==> config.mk <==
export PLATFORM = asap7
export DESIGN_NAME = conv_mac_sequencer_flat
export DESIGN_NICKNAME = d
export VERILOG_FILES = /design/src/rtl/conv_mac_sequencer_if.sv /design/src/rtl/conv_mac_sequencer.sv /design/src/flat_wrapper.sv
export SDC_FILE = /design/constraint.sdc
export NUM_CORES = 2
export LEC_CHECK = 0
export ABC_AREA = 1
export BUFFER_PORTS_ARGS = -buffer_cell BUFx2_ASAP7_75t_R
export CAP_MARGIN = 20
export CORE_MARGIN = 2
export CORE_UTILIZATION = 50
export CORNER = WC
export DETAILED_ROUTE_END_ITERATION = 7
export PLACE_DENSITY = 0.7
export SYNTH_ARGS = -nofsm -noshare
export SYNTH_HDL_FRONTEND = slang
export SYNTH_SLANG_ARGS = --single-unit
==> constraint.sdc <==
# times in ps, capacitances in fF
create_clock -name clk -period 3230 [get_ports clk]
set_input_delay 323 -clock clk [delete_from_list [all_inputs] [get_ports clk]]
set_output_delay 323 -clock clk [all_outputs]
set_load 5 [all_outputs]
==> src/rtl/conv_mac_sequencer_if.sv <==
// Bus bundle between the serial convolution sequencer and its surroundings:
// the start/busy/done handshake, the three 1-cycle-latency read ports
// (input tensor, weights, bias) and the output buffer write port.
// Signal suffixes are named from the sequencer's point of view.
interface conv_mac_sequencer_if #(
    parameter int ADDR_WIDTH = 16,
    parameter int DATA_WIDTH = 32
);
    logic                  start_i;
    logic                  busy_o;
    logic                  done_o;

    logic                  in_rd_en_o;
    logic [ADDR_WIDTH-1:0] in_addr_o;
    logic [DATA_WIDTH-1:0] in_rdata_i;

    logic                  w_rd_en_o;
    logic [ADDR_WIDTH-1:0] w_addr_o;
    logic [DATA_WIDTH-1:0] w_rdata_i;

    logic                  b_rd_en_o;
    logic [ADDR_WIDTH-1:0] b_addr_o;
    logic [DATA_WIDTH-1:0] b_rdata_i;

    logic                  out_we_o;
    logic [ADDR_WIDTH-1:0] out_addr_o;
    logic [DATA_WIDTH-1:0] out_data_o;

    // The sequencer side: issues reads and writes, consumes read data.
    modport master (
        input  start_i, in_rdata_i, w_rdata_i, b_rdata_i,
        output busy_o, done_o,
               in_rd_en_o, in_addr_o,
               w_rd_en_o, w_addr_o,
               b_rd_en_o, b_addr_o,
               out_we_o, out_addr_o, out_data_o
    );

    // The memory / controller side.
    modport slave (
        output start_i, in_rdata_i, w_rdata_i, b_rdata_i,
        input  busy_o, done_o,
               in_rd_en_o, in_addr_o,
               w_rd_en_o, w_addr_o,
               b_rd_en_o, b_addr_o,
               out_we_o, out_addr_o, out_data_o
    );
endinterface

==> src/rtl/conv_mac_sequencer.sv <==
// Serial NCHW convolution engine built around one shared MAC.
// Per output pixel: one BIAS fetch cycle, one MAC cycle per tap, one DRAIN
// cycle to fold in the final product, and one WRITE cycle, so every pixel
// costs TAPS+3 cycles. Read data arrives one cycle after its enable, so the
// accumulator always consumes the product of the tap issued the cycle before.
// Padding taps never touch the input memory; a delayed pad flag zeroes their
// product instead. Arithmetic wraps modulo 2^DATA_WIDTH.
module conv_mac_sequencer #(
    parameter int IN_CHANNELS  = 2,
    parameter int OUT_CHANNELS = 1,
    parameter int IN_HEIGHT    = 4,
    parameter int IN_WIDTH     = 4,
    parameter int OUT_HEIGHT   = 2,
    parameter int OUT_WIDTH    = 2,
    parameter int KERNEL_SIZE  = 2,
    parameter int STRIDE       = 2,
    parameter int PADDING      = 0,
    parameter int DATA_WIDTH   = 32,
    parameter int ADDR_WIDTH   = 16
) (
    input  logic                 clk,
    input  logic                 rst,
    conv_mac_sequencer_if.master bus
);

    // Loop counters are kept generously wide so any realistic layer fits.
    localparam int CW = 16;

    typedef enum logic [2:0] {
        S_IDLE,
        S_BIAS,
        S_MAC,
        S_DRAIN,
        S_WRITE,
        S_DONE
    } state_t;

    state_t state_q, state_d;

    // Outer (pixel) loop: out_ch, out_h, out_w.
    logic [CW-1:0] outCh_q,  outCh_d;
    logic [CW-1:0] outRow_q, outRow_d;
    logic [CW-1:0] outCol_q, outCol_d;

    // Inner (tap) loop: in_ch, k_h, k_w.
    logic [CW-1:0] inCh_q, inCh_d;
    logic [CW-1:0] kRow_q, kRow_d;
    logic [CW-1:0] kCol_q, kCol_d;

    logic [DATA_WIDTH-1:0] acc_q, acc_d;
    logic                  pad_q, pad_d;

    int                    inRow;
    int                    inCol;
    int                    inAddrInt;
    int                    wAddrInt;
    int                    outAddrInt;
    logic                  inBounds;
    logic                  firstTap;
    logic                  lastTap;
    logic                  lastPixel;
    logic [DATA_WIDTH-1:0] product;

    // Tap geometry, flat NCHW addresses and the loop-boundary flags.
    always_comb begin
        inRow      = int'(outRow_q) * STRIDE + int'(kRow_q) - PADDING;
        inCol      = int'(outCol_q) * STRIDE + int'(kCol_q) - PADDING;
        inBounds   = (inRow >= 0) && (inRow < IN_HEIGHT) &&
                     (inCol >= 0) && (inCol < IN_WIDTH);
        inAddrInt  = int'(inCh_q) * IN_HEIGHT * IN_WIDTH + inRow * IN_WIDTH + inCol;
        wAddrInt   = ((int'(outCh_q) * IN_CHANNELS + int'(inCh_q)) * KERNEL_SIZE
                      + int'(kRow_q)) * KERNEL_SIZE + int'(kCol_q);
        outAddrInt = (int'(outCh_q) * OUT_HEIGHT + int'(outRow_q)) * OUT_WIDTH
                     + int'(outCol_q);
        firstTap   = (inCh_q == '0) && (kRow_q == '0) && (kCol_q == '0);
        lastTap    = (inCh_q == CW'(IN_CHANNELS - 1)) &&
                     (kRow_q == CW'(KERNEL_SIZE - 1)) &&
                     (kCol_q == CW'(KERNEL_SIZE - 1));
        lastPixel  = (outCh_q  == CW'(OUT_CHANNELS - 1)) &&
                     (outRow_q == CW'(OUT_HEIGHT - 1)) &&
                     (outCol_q == CW'(OUT_WIDTH - 1));
    end

    // Product of the tap read last cycle, truncated; padding taps contribute 0.
    always_comb begin
        product = '0;
        if (!pad_q) begin
            product = bus.in_rdata_i * bus.w_rdata_i;
        end
    end

    // Bus outputs decoded from the state; addresses are held at 0 whenever
    // their enable is low so the idle/reset bus is quiet.
    always_comb begin
        bus.busy_o     = 1'b0;
        bus.done_o     = 1'b0;
        bus.in_rd_en_o = 1'b0;
        bus.in_addr_o  = '0;
        bus.w_rd_en_o  = 1'b0;
        bus.w_addr_o   = '0;
        bus.b_rd_en_o  = 1'b0;
        bus.b_addr_o   = '0;
        bus.out_we_o   = 1'b0;
        bus.out_addr_o = '0;
        bus.out_data_o = '0;
        case (state_q)
            S_BIAS: begin
                bus.busy_o    = 1'b1;
                bus.b_rd_en_o = 1'b1;
                bus.b_addr_o  = ADDR_WIDTH'(outCh_q);
            end
            S_MAC: begin
                bus.busy_o    = 1'b1;
                bus.w_rd_en_o = 1'b1;
                bus.w_addr_o  = ADDR_WIDTH'(wAddrInt);
                if (inBounds) begin
                    bus.in_rd_en_o = 1'b1;
                    bus.in_addr_o  = ADDR_WIDTH'(inAddrInt);
                end
            end
            S_DRAIN: begin
                bus.busy_o = 1'b1;
            end
            S_WRITE: begin
                bus.busy_o     = 1'b1;
                bus.out_we_o   = 1'b1;
                bus.out_addr_o = ADDR_WIDTH'(outAddrInt);
                bus.out_data_o = acc_q;
            end
            S_DONE: begin
                bus.done_o = 1'b1;
            end
            default: begin
            end
        endcase
    end

    // Next-state logic: sequencing, loop counter stepping and accumulation.
    always_comb begin
        state_d  = state_q;
        outCh_d  = outCh_q;
        outRow_d = outRow_q;
        outCol_d = outCol_q;
        inCh_d   = inCh_q;
        kRow_d   = kRow_q;
        kCol_d   = kCol_q;
        acc_d    = acc_q;
        pad_d    = 1'b0;
        case (state_q)
            S_IDLE: begin
                if (bus.start_i) begin
                    state_d = S_BIAS;
                end
            end
            S_BIAS: begin
                state_d = S_MAC;
            end
            S_MAC: begin
                pad_d = !inBounds;
                if (firstTap) begin
                    acc_d = bus.b_rdata_i;
                end else begin
                    acc_d = acc_q + product;
                end
                if (kCol_q == CW'(KERNEL_SIZE - 1)) begin
                    kCol_d = '0;
                    if (kRow_q == CW'(KERNEL_SIZE - 1)) begin
                        kRow_d = '0;
                        if (inCh_q == CW'(IN_CHANNELS - 1)) begin
                            inCh_d = '0;
                        end else begin
                            inCh_d = inCh_q + CW'(1);
                        end
                    end else begin
                        kRow_d = kRow_q + CW'(1);
                    end
                end else begin
                    kCol_d = kCol_q + CW'(1);
                end
                if (lastTap) begin
                    state_d = S_DRAIN;
                end
            end
            S_DRAIN: begin
                acc_d   = acc_q + product;
                state_d = S_WRITE;
            end
            S_WRITE: begin
                if (lastPixel) begin
                    outCh_d  = '0;
                    outRow_d = '0;
                    outCol_d = '0;
                    state_d  = S_DONE;
                end else begin
                    state_d = S_BIAS;
                    if (outCol_q == CW'(OUT_WIDTH - 1)) begin
                        outCol_d = '0;
                        if (outRow_q == CW'(OUT_HEIGHT - 1)) begin
                            outRow_d = '0;
                            outCh_d  = outCh_q + CW'(1);
                        end else begin
                            outRow_d = outRow_q + CW'(1);
                        end
                    end else begin
                        outCol_d = outCol_q + CW'(1);
                    end
                end
            end
            S_DONE: begin
                state_d = S_IDLE;
            end
            default: begin
                state_d = S_IDLE;
            end
        endcase
    end

    // State, counters and accumulator; reset aborts a pass immediately.
    always_ff @(posedge clk or posedge rst) begin
        if (rst) begin
            state_q  <= S_IDLE;
            outCh_q  <= '0;
            outRow_q <= '0;
            outCol_q <= '0;
            inCh_q   <= '0;
            kRow_q   <= '0;
            kCol_q   <= '0;
            acc_q    <= '0;
            pad_q    <= 1'b0;
        end else begin
            state_q  <= state_d;
            outCh_q  <= outCh_d;
            outRow_q <= outRow_d;
            outCol_q <= outCol_d;
            inCh_q   <= inCh_d;
            kRow_q   <= kRow_d;
            kCol_q   <= kCol_d;
            acc_q    <= acc_d;
            pad_q    <= pad_d;
        end
    end

endmodule

==> src/flat_wrapper.sv <==
// flat-port wrapper written by rule: the top's interface ports become plain ports
module conv_mac_sequencer_flat 
#(
    parameter int IN_CHANNELS  = 2,
    parameter int OUT_CHANNELS = 1,
    parameter int IN_HEIGHT    = 4,
    parameter int IN_WIDTH     = 4,
    parameter int OUT_HEIGHT   = 2,
    parameter int OUT_WIDTH    = 2,
    parameter int KERNEL_SIZE  = 2,
    parameter int STRIDE       = 2,
    parameter int PADDING      = 0,
    parameter int DATA_WIDTH   = 32,
    parameter int ADDR_WIDTH   = 16
)
  (clk, rst, bus_start_i, bus_in_rdata_i, bus_w_rdata_i, bus_b_rdata_i, bus_busy_o, bus_done_o, bus_in_rd_en_o, bus_in_addr_o, bus_w_rd_en_o, bus_w_addr_o, bus_b_rd_en_o, bus_b_addr_o, bus_out_we_o, bus_out_addr_o, bus_out_data_o);
  conv_mac_sequencer_if #(.ADDR_WIDTH(ADDR_WIDTH), .DATA_WIDTH(DATA_WIDTH)) bus_i ();
  input  logic clk;
  input  logic rst;
  input wire logic [$bits(bus_i.start_i)-1:0] bus_start_i;
  input wire logic [$bits(bus_i.in_rdata_i)-1:0] bus_in_rdata_i;
  input wire logic [$bits(bus_i.w_rdata_i)-1:0] bus_w_rdata_i;
  input wire logic [$bits(bus_i.b_rdata_i)-1:0] bus_b_rdata_i;
  output wire logic [$bits(bus_i.busy_o)-1:0] bus_busy_o;
  output wire logic [$bits(bus_i.done_o)-1:0] bus_done_o;
  output wire logic [$bits(bus_i.in_rd_en_o)-1:0] bus_in_rd_en_o;
  output wire logic [$bits(bus_i.in_addr_o)-1:0] bus_in_addr_o;
  output wire logic [$bits(bus_i.w_rd_en_o)-1:0] bus_w_rd_en_o;
  output wire logic [$bits(bus_i.w_addr_o)-1:0] bus_w_addr_o;
  output wire logic [$bits(bus_i.b_rd_en_o)-1:0] bus_b_rd_en_o;
  output wire logic [$bits(bus_i.b_addr_o)-1:0] bus_b_addr_o;
  output wire logic [$bits(bus_i.out_we_o)-1:0] bus_out_we_o;
  output wire logic [$bits(bus_i.out_addr_o)-1:0] bus_out_addr_o;
  output wire logic [$bits(bus_i.out_data_o)-1:0] bus_out_data_o;
  assign bus_i.start_i = bus_start_i;
  assign bus_i.in_rdata_i = bus_in_rdata_i;
  assign bus_i.w_rdata_i = bus_w_rdata_i;
  assign bus_i.b_rdata_i = bus_b_rdata_i;
  assign bus_busy_o = bus_i.busy_o;
  assign bus_done_o = bus_i.done_o;
  assign bus_in_rd_en_o = bus_i.in_rd_en_o;
  assign bus_in_addr_o = bus_i.in_addr_o;
  assign bus_w_rd_en_o = bus_i.w_rd_en_o;
  assign bus_w_addr_o = bus_i.w_addr_o;
  assign bus_b_rd_en_o = bus_i.b_rd_en_o;
  assign bus_b_addr_o = bus_i.b_addr_o;
  assign bus_out_we_o = bus_i.out_we_o;
  assign bus_out_addr_o = bus_i.out_addr_o;
  assign bus_out_data_o = bus_i.out_data_o;
  conv_mac_sequencer #(.IN_CHANNELS(IN_CHANNELS), .OUT_CHANNELS(OUT_CHANNELS), .IN_HEIGHT(IN_HEIGHT), .IN_WIDTH(IN_WIDTH), .OUT_HEIGHT(OUT_HEIGHT), .OUT_WIDTH(OUT_WIDTH), .KERNEL_SIZE(KERNEL_SIZE), .STRIDE(STRIDE), .PADDING(PADDING), .DATA_WIDTH(DATA_WIDTH), .ADDR_WIDTH(ADDR_WIDTH)) u_core (.clk(clk), .rst(rst), .bus(bus_i));
endmodule
==> reports/results.ini <==
[outcome]
status = complete, no violations

[flow_run]
drv_cap = 0

[detailed_routing]
via_per_inst = 6.97
postRouteAntennaNets = 0
wl_m2_mm = 3.43
firstDrtPassIters = 4
totalWireLength_mm = 9.76
num_vias = 30384
wl_m3_mm = 4.92
drt_iter0_markers = 908
wl_m4_mm = 1.16
route.detailed.drc = 0
wire_per_inst_microns = 2.24

[synth]
synth_top_cell_area_share = 0.220
yosysWarnings = 1
post_synth_main_area_contributors = FAx1, AND2x2, XOR2x2
synthCells = 3874
async_flop_share = 1.00
synth_seq_cells = 132
synth_area_leader_cell = FAx1
syn_area_sq_um = 427
synthFlopType = DFFASRHQNx1
synth_cell_types = 41
synth-seq-area-share = 0.117
avgSynthCellArea_sq_um = 0.110

[worst_setup_path]
crit_top_cell = FAx1
critPathKind = input pin to flip-flop
critical_path.max_fanout = 29
rrSetupSlack_ps = 2135
start_kind = input pin
max_stage_delay_ps = 143
arrival_ps = 2164
slowest_stage = FAx1
cp.required_ps = 3297
end_kind = flip-flop

[cts]
hold_buffers = 0
worstSkewPairLatency_ps = 125
htree_levels = 4
clock_sinks = 132
cts_setup_buffers = 0
clk_pin_slew_ps = 19
cts_resized = 0
cts_made_buffers = 17
cts_tree = done
cts_root_buf = BUFx8
clk_path_buf_depth = 2

[floorplanning]
die_area_sq_um = 1100
die_w_microns = 33.2
die_height_microns = 33.2
core_region_area_sq_um = 842
start_util = 0.507
io_pins = 201
fp-row-count = 107

[sta]
rsz0062_at_grt = no
setup_tns_ps = 0
slew_headroom = 0.156
timing.final.crit_share = 0.649
setup_violations = 0
report.final.slew_viol_count = 0
hold_viol_final = 0
fin_skew_ps = 21.6
layout_min_cycle_time_ps = 2097
worst_pin_slew_ps = 270
max_freq_mhz = 477

[layout]
drive_gt1_frac = 0.337
diodes = 0
num-nets-final = 4639
area_delta_synth_final_pct = 5.93

[global_routing]
grt_max_degree = 56
grt_use_total = 0.107
overflow = 0
grt_pass1_wl_mm = 15.2
grt_pass1_vias = 28283

[worst_hold_path]
hold_path_class = flip-flop to flip-flop

[place]
routabilityCongestion = 0.607
place.detailed.hpwl_mm = 8.32
port-buffer-count = 200

==> cells in the mapped netlist (all sizes together) (8+ instances only) <==
cell       count
AND2         643
AND3         120
AND4          30
AND5          39
AO21         139
AO22          17
AO32          10
AOI21         73
BUF          161
DFFASRHQN    132
FA           460
INV          979
MAJ           12
NAND2        170
NAND3         10
NOR2         242
OA21          79
OAI21         87
OAI22         16
OR3           27
OR4            8
XNOR2         51
XOR2         320
==> flip-flops by register name (all words and copies together), names as in the netlist <==
| signal | cells |
|---|---|
| u_core.acc_q | 32 |
| u_core.inCh_q | 16 |
| u_core.kCol_q | 16 |
| u_core.kRow_q | 16 |
| u_core.outCh_q | 16 |
| u_core.outCol_q | 16 |
| u_core.outRow_q | 16 |
| u_core.pad_q | 1 |
| u_core.state_q | 3 |
==> worst max-delay path, delay by kind of cell <==
family / cells / cell delay [ps]
xor+xnor: 8 / 403
fa+ha+maj: 7 / 534
compound gates: 12 / 384
buf+inv: 7 / 267
simple gates: 7 / 238
==> placed cells by master (no fill, tap or decap), types with 7 or more instances in the layout <==
cell and n:
OAI22x1 16, BUFx2 215, OA21x2 79, XOR2x2 318
AO221x1 7, NAND3x1 10, OAI21x1 87, NOR2x1 242
OR4x1 8, OR5x1 7, BUFx16f 16, AO21x1 138
OA211x2 7, FAx1 460, AND3x1 120, DFFASRHQNx1 132
NAND2x1 165, TIEHIx1 132, MAJx2 12, INVx1 973
OR2x2 7, AOI21x1 73, AND2x2 642, AND4x1 30
AO22x1 17, XNOR2x2 51, AO32x1 10, OR3x1 27
AND5x1 39
==> final timing paths <==
kind | start | endpoint | depth (start not counted)
setup / recovery | bus_w_rdata_i[3] | u_core.acc_q[31] | 41
hold / removal | u_core.acc_q[27] | u_core.acc_q[27] | 1
setup reg to reg | u_core.pad_q | u_core.acc_q[27] | 24
hold reg to reg | u_core.acc_q[27] | u_core.acc_q[27] | 1
max in group asynchronous | rst | u_core.acc_q[15] | 3
min in group asynchronous | rst | u_core.outCh_q[15] | 2
==> through the flow <==
| stage | utilization | area, sq um | std cells | hold WS, ps | worst slack (ps) |
|---|---|---|---|---|---|
| CTS | 0.537 | 452 | 4361 | 83.1 | 1139 |
| finish | 0.537 | 452 | 4361 | 83.7 | 1133 |
| detailed placement | 0.527 | 444 | 4329 | 83.2 | 1023 |
| floorplan | - | 432 | 4005 | 79.6 | 1134 |
| global placement | 0.527 | 444 | 4329 | 82.9 | 1046 |
| global route | 0.537 | 452 | 4361 | 85.9 | 1032 |
==> logic make-up (layout without fill, tap and decap cells) <==
kind of cell               after synthesis  count (layout)  synth area share
and+or+nand+nor                       1307            1307             0.276
buffers and inverters                 1140            1228             0.129
adders and majority gates              472             472             0.224
AOI/OAI and AO/OA                      451             451             0.115
xor gates and xnor gates               371             371             0.140
DFF                                    132             132             0.117
other                                    1             132          0.000103
==> metal layers <==
metal / vias to the layer above / GRT usage / part of all wire
M1: 10788 / - / -
M2: 17539 / 0.251 / 0.35
M3: 1891 / 0.223 / 0.50
M4: 166 / 0.0240 / 0.12
M5: 0 / 0.0202 / 0.026
M6: 0 / 0 / 0
M7: - / 0 / 0
==> final cells by class <==
class                           instances  area, sq um
Tap cell                              268         7.81
Sequential cell                       132         50.0
Multi-Input combinational cell       2601          322
Inverter                              979         43.0
Clock inverter                         14         2.30
Clock buffer                           18         5.48
Timing Repair Buffer                  217         15.9
Tie cell                              132         5.77
Fill cell                            4807          390
Power is not shown: default switching activity piles up to over one toggle a cycle in this logic, so the estimate is an artifact.
